==> config.mk <==
export PLATFORM = asap7
export DESIGN_NAME = cmd_fifo_reader
export DESIGN_NICKNAME = d
export VERILOG_FILES = /design/src/rtl/gpu_cmd_pkg.sv /design/src/rtl/cmd_skid_buf.sv /design/src/rtl/cmd_fifo_reader.sv
export SDC_FILE = /design/constraint.sdc
export NUM_CORES = 1
export LEC_CHECK = 0
export BUFFER_PORTS_ARGS = -buffer_cell BUFx2_ASAP7_75t_R
export CAP_MARGIN = 30
export CORE_MARGIN = 0.5
export CORE_UTILIZATION = 64
export CORNER = WC
export DETAILED_ROUTE_END_ITERATION = 16
export MAX_ROUTING_LAYER = M5
export PLACE_DENSITY = 0.95
export SYNTH_ARGS = -nofsm -noshare
export SYNTH_HDL_FRONTEND = slang
export SYNTH_SLANG_ARGS = --single-unit
==> constraint.sdc <==
# times in ps, capacitances in fF
create_clock -name clk -period 960 [get_ports clk]
set_input_delay 192 -clock clk [delete_from_list [all_inputs] [get_ports clk]]
set_output_delay 192 -clock clk [all_outputs]
set_load 1 [all_outputs]
==> src/rtl/gpu_cmd_pkg.sv <==
// Shared command-word layout for the SPI->GPU command path.
// Used by the SPI-side packer and the GPU-side reader.
package gpu_cmd_pkg;

  localparam int unsigned CMD_ADDR_WIDTH = 7;
  localparam int unsigned CMD_DATA_WIDTH = 64;
  localparam int unsigned CMD_WIDTH      = 1 + CMD_ADDR_WIDTH + CMD_DATA_WIDTH;

  localparam logic CMD_RW_READ  = 1'b1;
  localparam logic CMD_RW_WRITE = 1'b0;

  // MSB first: rw, addr, data
  typedef struct packed {
    logic                      rw;
    logic [CMD_ADDR_WIDTH-1:0] addr;
    logic [CMD_DATA_WIDTH-1:0] data;
  } cmd_t;

  // Assemble a command word from its fields
  function automatic cmd_t cmd_pack(input logic                      rw,
                                    input logic [CMD_ADDR_WIDTH-1:0] addr,
                                    input logic [CMD_DATA_WIDTH-1:0] data);
    cmd_t c;
    c.rw   = rw;
    c.addr = addr;
    c.data = data;
    return c;
  endfunction

endpackage

==> src/rtl/cmd_skid_buf.sv <==
// Small circular buffer holding captured command words.
// Ports:
//   clk, rst        clock, async active-high reset (pointers/occupancy only)
//   push, push_data write push_data at the tail
//   pop             advance the head (caller guarantees occ != 0)
//   head_data       entry at the head, combinational
//   occ             number of stored entries
module cmd_skid_buf #(
  parameter int unsigned WIDTH = 72,
  parameter int unsigned DEPTH = 4
) (
  input  logic                         clk,
  input  logic                         rst,
  input  logic                         push,
  input  logic [WIDTH-1:0]             push_data,
  input  logic                         pop,
  output logic [WIDTH-1:0]             head_data,
  output logic [$clog2(DEPTH+1)-1:0]   occ
);

  localparam int unsigned PTR_W = $clog2(DEPTH);
  localparam int unsigned OCC_W = $clog2(DEPTH + 1);

  logic [WIDTH-1:0] mem [DEPTH];
  logic [PTR_W-1:0] wr_ptr;
  logic [PTR_W-1:0] rd_ptr;
  logic [OCC_W-1:0] occ_q;

  // Data array, intentionally not reset
  always_ff @(posedge clk) begin
    if (push) mem[wr_ptr] <= push_data;
  end

  // Pointers wrap naturally because DEPTH is a power of two
  always_ff @(posedge clk or posedge rst) begin
    if (rst) begin
      wr_ptr <= '0;
      rd_ptr <= '0;
      occ_q  <= '0;
    end else begin
      if (push) wr_ptr <= wr_ptr + PTR_W'(1);
      if (pop)  rd_ptr <= rd_ptr + PTR_W'(1);
      occ_q <= occ_q + OCC_W'(push) - OCC_W'(pop);
    end
  end

  assign head_data = mem[rd_ptr];
  assign occ       = occ_q;

endmodule

==> src/rtl/cmd_fifo_reader.sv <==
// GPU-domain consumer of the SPI->GPU command async FIFO.
// Pops command words, absorbs the FIFO's one-cycle read latency through a
// local buffer, and presents rw/addr/data to the register file over
// valid/ready. Pop requests depend only on registered occupancy, never on
// cmd_ready.
// Ports:
//   clk, rst                  core clock, async active-high reset
//   enable                    allow new FIFO pops
//   fifo_rd_en/_data/_empty   async FIFO read port
//   cmd_valid/cmd_ready       command handshake to the register file
//   cmd_rw/cmd_addr/cmd_wdata decoded head command
//   idle                      nothing buffered and nothing in flight
//   cmd_count                 commands accepted since reset
module cmd_fifo_reader #(
  parameter int unsigned CMD_WIDTH  = gpu_cmd_pkg::CMD_WIDTH,
  parameter int unsigned ADDR_WIDTH = gpu_cmd_pkg::CMD_ADDR_WIDTH,
  parameter int unsigned DATA_WIDTH = gpu_cmd_pkg::CMD_DATA_WIDTH,
  parameter int unsigned BUF_DEPTH  = 4
) (
  input  logic                  clk,
  input  logic                  rst,
  input  logic                  enable,
  output logic                  fifo_rd_en,
  input  logic [CMD_WIDTH-1:0]  fifo_rd_data,
  input  logic                  fifo_rd_empty,
  output logic                  cmd_valid,
  input  logic                  cmd_ready,
  output logic                  cmd_rw,
  output logic [ADDR_WIDTH-1:0] cmd_addr,
  output logic [DATA_WIDTH-1:0] cmd_wdata,
  output logic                  idle,
  output logic [31:0]           cmd_count
);

  localparam int unsigned OCC_W = $clog2(BUF_DEPTH + 1);

  // Reject inconsistent configurations at elaboration
  if (CMD_WIDTH != 1 + ADDR_WIDTH + DATA_WIDTH) begin : g_bad_width
    $fatal(1, "cmd_fifo_reader: CMD_WIDTH must equal 1+ADDR_WIDTH+DATA_WIDTH");
  end
  if (BUF_DEPTH < 3 || (BUF_DEPTH & (BUF_DEPTH - 1)) != 0) begin : g_bad_depth
    $fatal(1, "cmd_fifo_reader: BUF_DEPTH must be a power of two >= 3");
  end

  logic [OCC_W-1:0]     occ;
  logic [CMD_WIDTH-1:0] head;
  logic                 inflight_q;
  logic [31:0]          count_q;
  logic                 credit;
  logic                 pop;
  logic                 accept;

  // Room for one more word counting the one already in flight
  assign credit     = (occ + OCC_W'(inflight_q)) < OCC_W'(BUF_DEPTH);
  assign fifo_rd_en = !rst && enable && !fifo_rd_empty && credit;
  assign pop        = fifo_rd_en && !fifo_rd_empty;

  assign cmd_valid  = (occ != '0);
  assign accept     = cmd_valid && cmd_ready;
  assign idle       = (occ == '0) && !inflight_q;

  assign cmd_rw     = head[CMD_WIDTH-1];
  assign cmd_addr   = head[CMD_WIDTH-2 -: ADDR_WIDTH];
  assign cmd_wdata  = head[DATA_WIDTH-1:0];
  assign cmd_count  = count_q;

  // Read data is valid exactly one cycle after an accepted pop
  always_ff @(posedge clk or posedge rst) begin
    if (rst) begin
      inflight_q <= 1'b0;
      count_q    <= '0;
    end else begin
      inflight_q <= pop;
      if (accept) count_q <= count_q + 32'd1;
    end
  end

  cmd_skid_buf #(
    .WIDTH (CMD_WIDTH),
    .DEPTH (BUF_DEPTH)
  ) u_buf (
    .clk       (clk),
    .rst       (rst),
    .push      (inflight_q),
    .push_data (fifo_rd_data),
    .pop       (accept),
    .head_data (head),
    .occ       (occ)
  );

endmodule

==> flow_summary.json, run 1 <==
{
  "slowest_delay_ps": 178,
  "clkPwrFrac_pct": 15.1,
  "synth_area_leaders": "DFFHQNx1, AO21x1, NOR2x1",
  "grt_usage_pct": 15.4,
  "finalSetupTns_ps": 0,
  "timing.final.ws_setup_ps": 143,
  "grt-ovfl-total": 0,
  "use_m2_pct": 25.8,
  "ant_nets": 0,
  "grt_max_degree": 89,
  "ioPinCount": 184,
  "ys_async_sr_fraction_pct": 12.2,
  "slew_headroom_pct": 20.2,
  "htree_levels": 2,
  "powerDensity_nw_per_um2": 6770,
  "rows": 67,
  "detailed_place_hpwl_um": 2330,
  "seq_area_frac_synth_pct": 46.5,
  "cellLeakagePower_nw": 2540,
  "cap_violations": 0,
  "drt_wl_total_um": 3620,
  "preCtsSetupSlack_ps": 302,
  "yosysUniqueCellTypes": 27,
  "slew_violations": 0,
  "tightestPinTransition_ps": 255,
  "final.period_utilization_pct": 85.1,
  "post-route-min-period_ps": 817,
  "finalSetupViolations": 0,
  "fill_cells": 1522,
  "p_sw_share_pct": 31.5,
  "avgRoutedWirePerCell_um": 1.81,
  "antenna_cells": 0,
  "yosysMostFrequentCell": "AO21x1",
  "arrival_ps": 625,
  "drive_gt1_share_pct": 20.5,
  "grt_pass1_vias": 13600,
  "dr.pass1.iters": 4,
  "cts_tree": "done",
  "syn_area_per_cell_um2": 0.127,
  "fmax_mhz": 1220,
  "grt_setup_unrepaired": "no",
  "status": "complete, no violations",
  "ff2ff_path_depth": 5,
  "io_buffer_count": 183,
  "final_util_pct": 71.3,
  "gp_congestion": 0.605,
  "cts_resized": 0,
  "crit_slowest_cell": "DFFASRHQNx1",
  "die_h_um": 19.2,
  "cts_made_buffers": 40,
  "synth_cells": 1673,
  "use_m3_pct": 25.7,
  "crit_required_ps": 768,
  "start_util_pct": 64.7,
  "worst-setup-path-type": "reg -> out",
  "ys_ff_latch": 328,
  "core_um2": 329,
  "postCtsSetupRepairBufs": 0,
  "cts_buffer_depth": 3,
  "ys.flop_type": "DFFHQNx1",
  "drt_iter0_markers": 277,
  "nNetsFinal": 1920,
  "endpoint_kind": "output port",
  "m4_usage_pct": 3.26,
  "die_w_um": 19.2,
  "area_growth_pct": 10.2,
  "netlist.area_leader.share_pct": 39.4,
  "top_usage_layer": "M2",
  "synth_warnings": 1,
  "p_int_mw": 1.09,
  "finalHoldViolCount": 0,
  "switching_power_mw": 0.501,
  "pwr-share-comb_pct": 41.7,
  "yosysTopAreaCell": "DFFHQNx1",
  "holdCritPathClass": "in -> reg",
  "whs_path_depth": 2,
  "grt_pass1_wl_um": 5940,
  "clk_pin_slew_worst_paths_ps": 22,
  "worst-path-max-fanout": 65,
  "fp.dieArea_um2": 370,
  "clock_skew_ps": 9.01,
  "worstSkewPairLatency_ps": 136,
  "clockRootBuffer": "BUFx4",
  "drcViolationCount": 0,
  "vias_per_cell": 7.01,
  "clkSinkCount": 328,
  "ir_drop_v": 0.00223,
  "syn_area_um2": 213,
  "ctsHoldBuffers": 0,
  "pwr-share-seq_pct": 43.2,
  "synthTopCellsByCount": "AO21x1, NOR2x1, DFFHQNx1",
  "vias": 14000,
  "worstPathCellList": "BUFx6f -> NAND2x1 -> OA211x2 -> AO21x1 -> BUFx2",
  "critPathLaunchType": "flop"
}
final cells by class:
type / count / area, um^2 / share of cell area, %
repair buffers: 203 / 15.4 / 6.57
well taps: 134 / 3.91 / 1.66
flip-flops and latches: 328 / 99.1 / 42.2
multi-input cells: 1046 / 97.2 / 41.4
tie cells: 40 / 1.75 / 0.745
clock buffers: 65 / 9.20 / 3.92
inverters: 184 / 8.09 / 3.45
critical path, delay by kind of cell (launching register included):
kind / cells / cell delay [ps]
compound gates: 2 / 102
flops: 1 / 178
buf+inv: 2 / 129
simple gates: 1 / 29
path summary, 6_finish.rpt:
check | startpoint | to | slack, ps
max | u_buf.rd_ptr[0]$_DFFE_PP0P_ | cmd_wdata[39] | 143
min | enable | inflight_q$_DFF_PP0_ | 81
max reg2reg | inflight_q$_DFF_PP0_ | u_buf.mem[1][39]$_DFFE_PP_ | 361
min reg2reg | cmd_count[31]$_DFFE_PP0P_ | cmd_count[31]$_DFFE_PP0P_ | 107
max in group asynchronous | rst | u_buf.rd_ptr[1]$_DFFE_PP0P_ | 723
min in group asynchronous | rst | cmd_count[31]$_DFFE_PP0P_ | 83
power groups by stage:
stage | Sequential [mW] | Combinational [mW] | Clock, mW
after global routing | 0.696 | 0.697 | 0.253
final | 0.687 | 0.663 | 0.241
after global placement | 0.693 | 0.649 | 0
after floorplan | 0.683 | 0.544 | 0
after detailed placement | 0.696 | 0.659 | 0
after CTS | 0.687 | 0.663 | 0.242
layout by cell type (no fill, tap or decap), types with 7 or more instances in the layout:
| cell type | count |
|---|---|
| AO21x1 | 432 |
| BUFx2 | 205 |
| BUFx5 | 7 |
| BUFx8 | 36 |
| DFFASRHQNx1 | 40 |
| DFFHQNx1 | 288 |
| INVx1 | 182 |
| NAND2x1 | 75 |
| NOR2x1 | 364 |
| OA211x2 | 72 |
| OR3x1 | 24 |
| OR4x1 | 13 |
| OR5x1 | 8 |
| TIEHIx1 | 40 |
| XNOR2x1 | 9 |
| XNOR2x2 | 25 |
registers in the layout (all words and copies together), names as in the netlist:
name          count
u_buf.mem       288
inflight_q        1
u_buf.rd_ptr      2
u_buf.occ         3
u_buf.wr_ptr      2
cmd_count        32
kinds of logic (layout without fill, tap and decap cells):
kind of cell           Yosys count  count (layout)  share of synthesized area (%)
buffers and inverters          298             452                           7.80
XOR/XNOR                        38              38                           2.92
flip-flops                     328             328                           46.5
AO/OA/AOI/OAI                  508             508                           21.9
other                            1              40                         0.0205
AND/OR/NAND/NOR                500             500                           20.8
metal layers:
layer  part of all wire [%]  wire, um  vias to the layer above
M4                       11       402                      160
M3                       51      1840                      819
M7                        0         0                        -
M6                        0         0                        0
M2                       35      1250                     7353
M1                        -         -                     5695
M5                      3.4       123                        0
metrics by stage:
step | cell area, um^2 | total power [mW] | hold slack [ps] | std cells
6_report | 235 | 1.59 | 80.9 | 2000
5_1_grt | 235 | 1.65 | 71.4 | 2000
4_1_cts | 235 | 1.59 | 76.3 | 2000
3_5_place_dp | 226 | 1.36 | 106 | 1935
3_3_place_gp | 226 | 1.34 | 101 | 1935
2_1_floorplan | 215 | 1.23 | 103 | 1712
(Power assumes the default switching activity.)
==> run 2: changes to the inputs <==
Settings changed: CORE_MARGIN 0.5 to unset, GPL_TIMING_DRIVEN set to 0.
==> run 2 against run 1 <==
- routed wire length rose by 25%
- sequential power barely moved
- clock skew grew 1.6 ps
- maximum frequency grew 6.1%
- total power increased by 2.6%
- via count is 9.5% higher
- non-clock buffer count grew 96
- critical endpoint is now cmd_wdata[62]
- largest cell class unchanged
==> flow_summary.json, run 2 (synthesized netlist as in run 1, its figures left out) <==
{
  "die_w_um": 20.2,
  "drive_gt1_share_pct": 24.3,
  "grt-ovfl-total": 0,
  "clkPwrFrac_pct": 15.1,
  "critPathLaunchType": "flop",
  "vias": 15400,
  "ir_drop_v": 0.00217,
  "final.period_utilization_pct": 80.2,
  "fmax_mhz": 1300,
  "grt_pass1_wl_um": 7060,
  "avgRoutedWirePerCell_um": 2.16,
  "finalSetupViolations": 0,
  "p_int_mw": 1.10,
  "crit_buf_inv": 4,
  "grt_setup_unrepaired": "no",
  "largest-register": "u_buf.mem",
  "ant_nets": 0,
  "drt_iter0_markers": 358,
  "worst-setup-path-type": "reg -> out",
  "cts_buffer_depth": 3,
  "grt_pass1_vias": 14500,
  "status": "complete, no violations",
  "worstSkewPairLatency_ps": 139,
  "tightestPinTransition_ps": 134,
  "htree_levels": 2,
  "crit_slowest_cell": "DFFASRHQNx1",
  "postCtsSetupRepairBufs": 0,
  "holdCritPathClass": "in -> async",
  "pwr-share-seq_pct": 41.9,
  "endpoint_kind": "output port",
  "slowest_delay_ps": 89,
  "largest_reg_flops": 288,
  "vias_per_cell": 7.32,
  "core_um2": 329,
  "cap_violations": 0,
  "worstPathCellList": "BUFx2 -> BUFx2 -> BUFx2 -> NOR2x1 -> AO21x1 -> AO21x1 -> BUFx2",
  "slew_violations": 0,
  "nNetsFinal": 2016,
  "drt_wl_total_um": 4520,
  "start_util_pct": 64.7,
  "p_sw_share_pct": 32.4,
  "slew_headroom_pct": 58.2,
  "detailed_place_hpwl_um": 3150,
  "post-route-min-period_ps": 770,
  "grt_max_degree": 16,
  "worst-path-max-fanout": 10,
  "timing.final.ws_setup_ps": 190,
  "pwr-share-comb_pct": 43.0,
  "powerDensity_nw_per_um2": 6750,
  "cts_tree": "done",
  "finalHoldViolCount": 0,
  "clockRootBuffer": "BUFx4",
  "final_cell_mix": "AO21x1, NOR2x1, BUFx2",
  "area_growth_pct": 13.5,
  "cts_made_buffers": 40,
  "antenna_cells": 0,
  "preCtsSetupSlack_ps": 340,
  "rows": 67,
  "ioPinCount": 184,
  "fp.dieArea_um2": 410,
  "die_h_um": 20.2,
  "ctsHoldBuffers": 0,
  "drcViolationCount": 0,
  "gp_congestion": 0.623,
  "finalSetupTns_ps": 0,
  "final_common_cell": "AO21x1",
  "clkSinkCount": 328,
  "switching_power_mw": 0.529,
  "crit_required_ps": 768,
  "crit_family": "buffers and inverters",
  "grt_usage_pct": 17.2,
  "crit_top_cell": "BUFx2",
  "dr.pass1.iters": 4,
  "power.total_mw": 1.63,
  "clock_skew_ps": 10.6,
  "arrival_ps": 578,
  "clk_pin_slew_worst_paths_ps": 22,
  "io_buffer_count": 183,
  "cts_resized": 0,
  "cellLeakagePower_nw": 2680
}
## run 2: worst reg2reg max path, stage delays in order, from the launching register on
cell and delay, ps:
DFFASRHQNx1 84, BUFx2 55, INVx1 40, AND3x1 46
BUFx2 57, BUFx2 81, BUFx2 77, AO21x1 43
## run 2: path summary, 6_finish.rpt
path                                              from                         end  slack, ps  cells past startpoint
setup / recovery           u_buf.rd_ptr[0]$_DFFE_PP0P_               cmd_wdata[62]        190                      7
hold / removal                                     rst    cmd_count[8]$_DFFE_PP0P_         73                      2
setup reg to reg                  inflight_q$_DFF_PP0_  u_buf.mem[3][65]$_DFFE_PP_        454                      7
hold reg to reg              cmd_count[31]$_DFFE_PP0P_   cmd_count[31]$_DFFE_PP0P_        106                      2
max in group asynchronous                          rst   cmd_count[22]$_DFFE_PP0P_        791                      3
min in group clk                                enable        inflight_q$_DFF_PP0_         80                      2
## run 2: layout make-up
type / count / area [um^2]
clock buffer: 65 / 9.32
tie: 40 / 1.75
buffer: 114 / 8.57
fill: 1523 / 87.4
inverter: 184 / 8.06
sequential: 328 / 99.1
clock inverter: 2 / 0.117
timing repair buffer: 185 / 13.7
tap: 134 / 3.91
multi-input combinational: 1046 / 97.2
## run 2: through the flow
| step | instance area (um^2) | std cells | hold slack (ps) | utilization [%] |
|---|---|---|---|---|
| final | 242 | 2098 | 73.4 | 73.5 |
| after global routing | 242 | 2098 | 65.7 | 73.5 |
| after CTS | 242 | 2098 | 68.9 | 73.5 |
| after detailed placement | 232 | 2031 | 104 | 70.6 |
| after global placement | 232 | 2029 | 101 | 70.5 |
| after floorplan | 215 | 1712 | 103 | - |
## run 2: layer usage
layer  GRT usage (%)  routed length, um
M4              3.39                630
M7                 -                  0
M2              29.2               1480
M6                 -                  0
M3              28.1               2250
M5              3.33                171
## run 2: power groups by stage
stage               Combinational, mW  Clock (mW)  Sequential, mW
floorplan                       0.544           0           0.683
global placement                0.684           0           0.690
detailed placement              0.694           0           0.693
CTS                             0.699       0.246           0.684
global route                    0.733       0.256           0.692
finish                          0.701       0.246           0.684
==> run 3: changes to the inputs <==
Settings changed: CORE_UTILIZATION 64 to 59, PLACE_DENSITY 0.95 to 0.9.
Clock period 960 ps to 730 ps, I/O delays scaled along.
==> run 3 against run 2 <==
- core utilization is 5.6 points lower
- clock power is 41% higher
- first-iteration DRC count is 9.2% lower
- routed wire length is 0.66% lower
- setup slack worse by 160 ps
- cell area is 0.50% higher
- die area is 7.6% higher
- via count is 1.5% lower
- non-clock buffer count is 1 higher
- total power is 33% higher
- combinational power is 31% higher
- hold slack worse by 50 ps
- critical path type unchanged
- largest cell class unchanged
==> flow_summary.json, run 3 (synthesized netlist as in run 1, its figures left out) <==
{
  "status": "complete, no violations",
  "crit_required_ps": 584,
  "cts_buffer_depth": 3,
  "drt_iter0_markers": 325,
  "fin_cells": 2110,
  "die_w_um": 21.0,
  "ant_nets": 0,
  "p_int_mw": 1.47,
  "ir_drop_v": 0.00278,
  "m3_length_um": 2190,
  "rows": 70,
  "m2Wirelength_um": 1550,
  "largest-register": "u_buf.mem",
  "vias_per_cell": 7.17,
  "endpoint_kind": "output port",
  "critPathLaunchType": "flop",
  "start_util_pct": 59.5,
  "clkSinkCount": 328,
  "critPathLaunch": "u_buf.rd_ptr[0]$_DFFE_PP0P_",
  "ioPinCount": 184,
  "grt_setup_unrepaired": "no",
  "grt_pass1_wl_um": 7010,
  "grt_usage_pct": 16.0,
  "finalSetupTns_ps": 0,
  "nNetsFinal": 2017,
  "clock_skew_ps": 13.0,
  "worst-setup-path-type": "reg -> out",
  "drcViolationCount": 0,
  "vias": 15100,
  "finalHoldViolCount": 0,
  "drive_gt1_share_pct": 24.6,
  "grt_pass1_vias": 14300,
  "clkPwrFrac_pct": 16.0,
  "grt_max_degree": 18,
  "crit_end": "cmd_wdata[63]",
  "slew_headroom_pct": 66.6,
  "worstSkewPairLatency_ps": 148,
  "reg2reg_to": "u_buf.mem[3][68]$_DFFE_PP_",
  "dr.pass1.iters": 4,
  "gp_congestion": 0.617,
  "pwr-share-comb_pct": 42.5,
  "finalSetupViolations": 0,
  "place_inst": 2037,
  "fp.dieArea_um2": 441,
  "grt-ovfl-total": 0,
  "drt_wl_total_um": 4490,
  "worst-r2r-setup-slack_ps": 226,
  "arrival_ps": 551,
  "avgRoutedWirePerCell_um": 2.13,
  "worst-path-max-fanout": 10,
  "switching_power_mw": 0.698,
  "final_common_cell": "AO21x1",
  "area_growth_pct": 14.1,
  "antenna_cells": 0,
  "slew_violations": 0,
  "final_util_pct": 67.8,
  "post-route-min-period_ps": 697,
  "io_buffer_count": 183,
  "die_h_um": 21.0,
  "cap_violations": 0,
  "core_um2": 358,
  "reg2reg_from": "inflight_q$_DFF_PP0_",
  "cts_made_buffers": 40,
  "wl_m4_um": 582,
  "htree_levels": 2,
  "largest_reg_flops": 288,
  "fmax_mhz": 1440,
  "clockRootBuffer": "BUFx4",
  "powerDensity_nw_per_um2": 8920,
  "cts_tree": "done",
  "ff2ff_path_depth": 7,
  "p_sw_share_pct": 32.2,
  "cellLeakagePower_nw": 2700,
  "clk_pin_slew_worst_paths_ps": 23,
  "final_cell_mix": "AO21x1, NOR2x1, BUFx2",
  "final.period_utilization_pct": 95.4,
  "detailed_place_hpwl_um": 3170,
  "pwr-share-seq_pct": 41.5,
  "tightestPinTransition_ps": 107,
  "holdCritPathClass": "in -> reg"
}
[run 3: worst min-delay path by stage]
| stage | startpoint | endpoint | slack [ps] | depth (start not counted) |
|---|---|---|---|---|
| CTS | rst | cmd_count[10]$_DFFE_PP0P_ | 6 | 2 |
| floorplan | cmd_count[31]$_DFFE_PP0P_ | cmd_count[31]$_DFFE_PP0P_ | 103 | 2 |
| global route | enable | inflight_q$_DFF_PP0_ | 10 | 2 |
| finish | enable | inflight_q$_DFF_PP0_ | 24 | 2 |
| detailed placement | cmd_count[31]$_DFFE_PP0P_ | cmd_count[31]$_DFFE_PP0P_ | 102 | 2 |
| global placement | cmd_count[31]$_DFFE_PP0P_ | cmd_count[31]$_DFFE_PP0P_ | 101 | 2 |
[run 3: power groups by stage]
stage	clock network, mW	logic, mW	registers, mW
5_1_grt	0.362	0.967	0.910
3_5_place_dp	0	0.915	0.911
4_1_cts	0.347	0.921	0.898
2_1_floorplan	0	0.715	0.897
6_report	0.346	0.921	0.899
3_3_place_gp	0	0.902	0.907
[run 3: stage by stage]
stage	hold slack, ps	setup slack (ps)	instance area [um^2]	total power, mW
after floorplan	103	143	215	1.61
after global placement	101	26.3	232	1.81
after detailed placement	102	152	233	1.83
after CTS	6.08	3.69	243	2.17
after global routing	10.4	7.52	243	2.24
final	23.6	33.3	243	2.17
[run 3: critical path, cell delays in order (launching register included)]
cell and delay (ps):
DFFASRHQNx1 90, BUFx2 60, BUFx3 59, BUFx3 60
NOR2x1 24, AO21x1 36, AO21x1 36, BUFx2 33
[run 3: layout make-up]
class	count	area, um^2
clock buffer	70	10.2
buffer	114	8.63
inverter	184	8.08
sequential	328	99.1
clock inverter	2	0.117
multi-input combinational	1046	97.2
timing repair buffer	186	13.8
fill	1621	115
tie	40	1.75
tap	140	4.08
[run 3: layer usage]
| metal | up-vias | part of all wire [%] | track usage (%) |
|---|---|---|---|
| M7 | - | 0 | - |
| M2 | 7999 | 34 | 28.0 |
| M1 | 5898 | - | - |
| M4 | 166 | 13 | 3.88 |
| M5 | 0 | 3.9 | 3.23 |
| M3 | 1069 | 49 | 25.1 |
| M6 | 0 | 0 | - |
[run 3: what timing repair did]
| item | 4_1_cts | 5_1_grt |
|---|---|---|
| hold endpoints to repair | 0 | 8 |
| setup buffers | 0 | 0 |
| hold buffers | 0 | 1 |
| gates resized for setup | 3 | 2 |
| setup endpoints to repair | 23 | 69 |
| pin swaps | 0 | 0 |
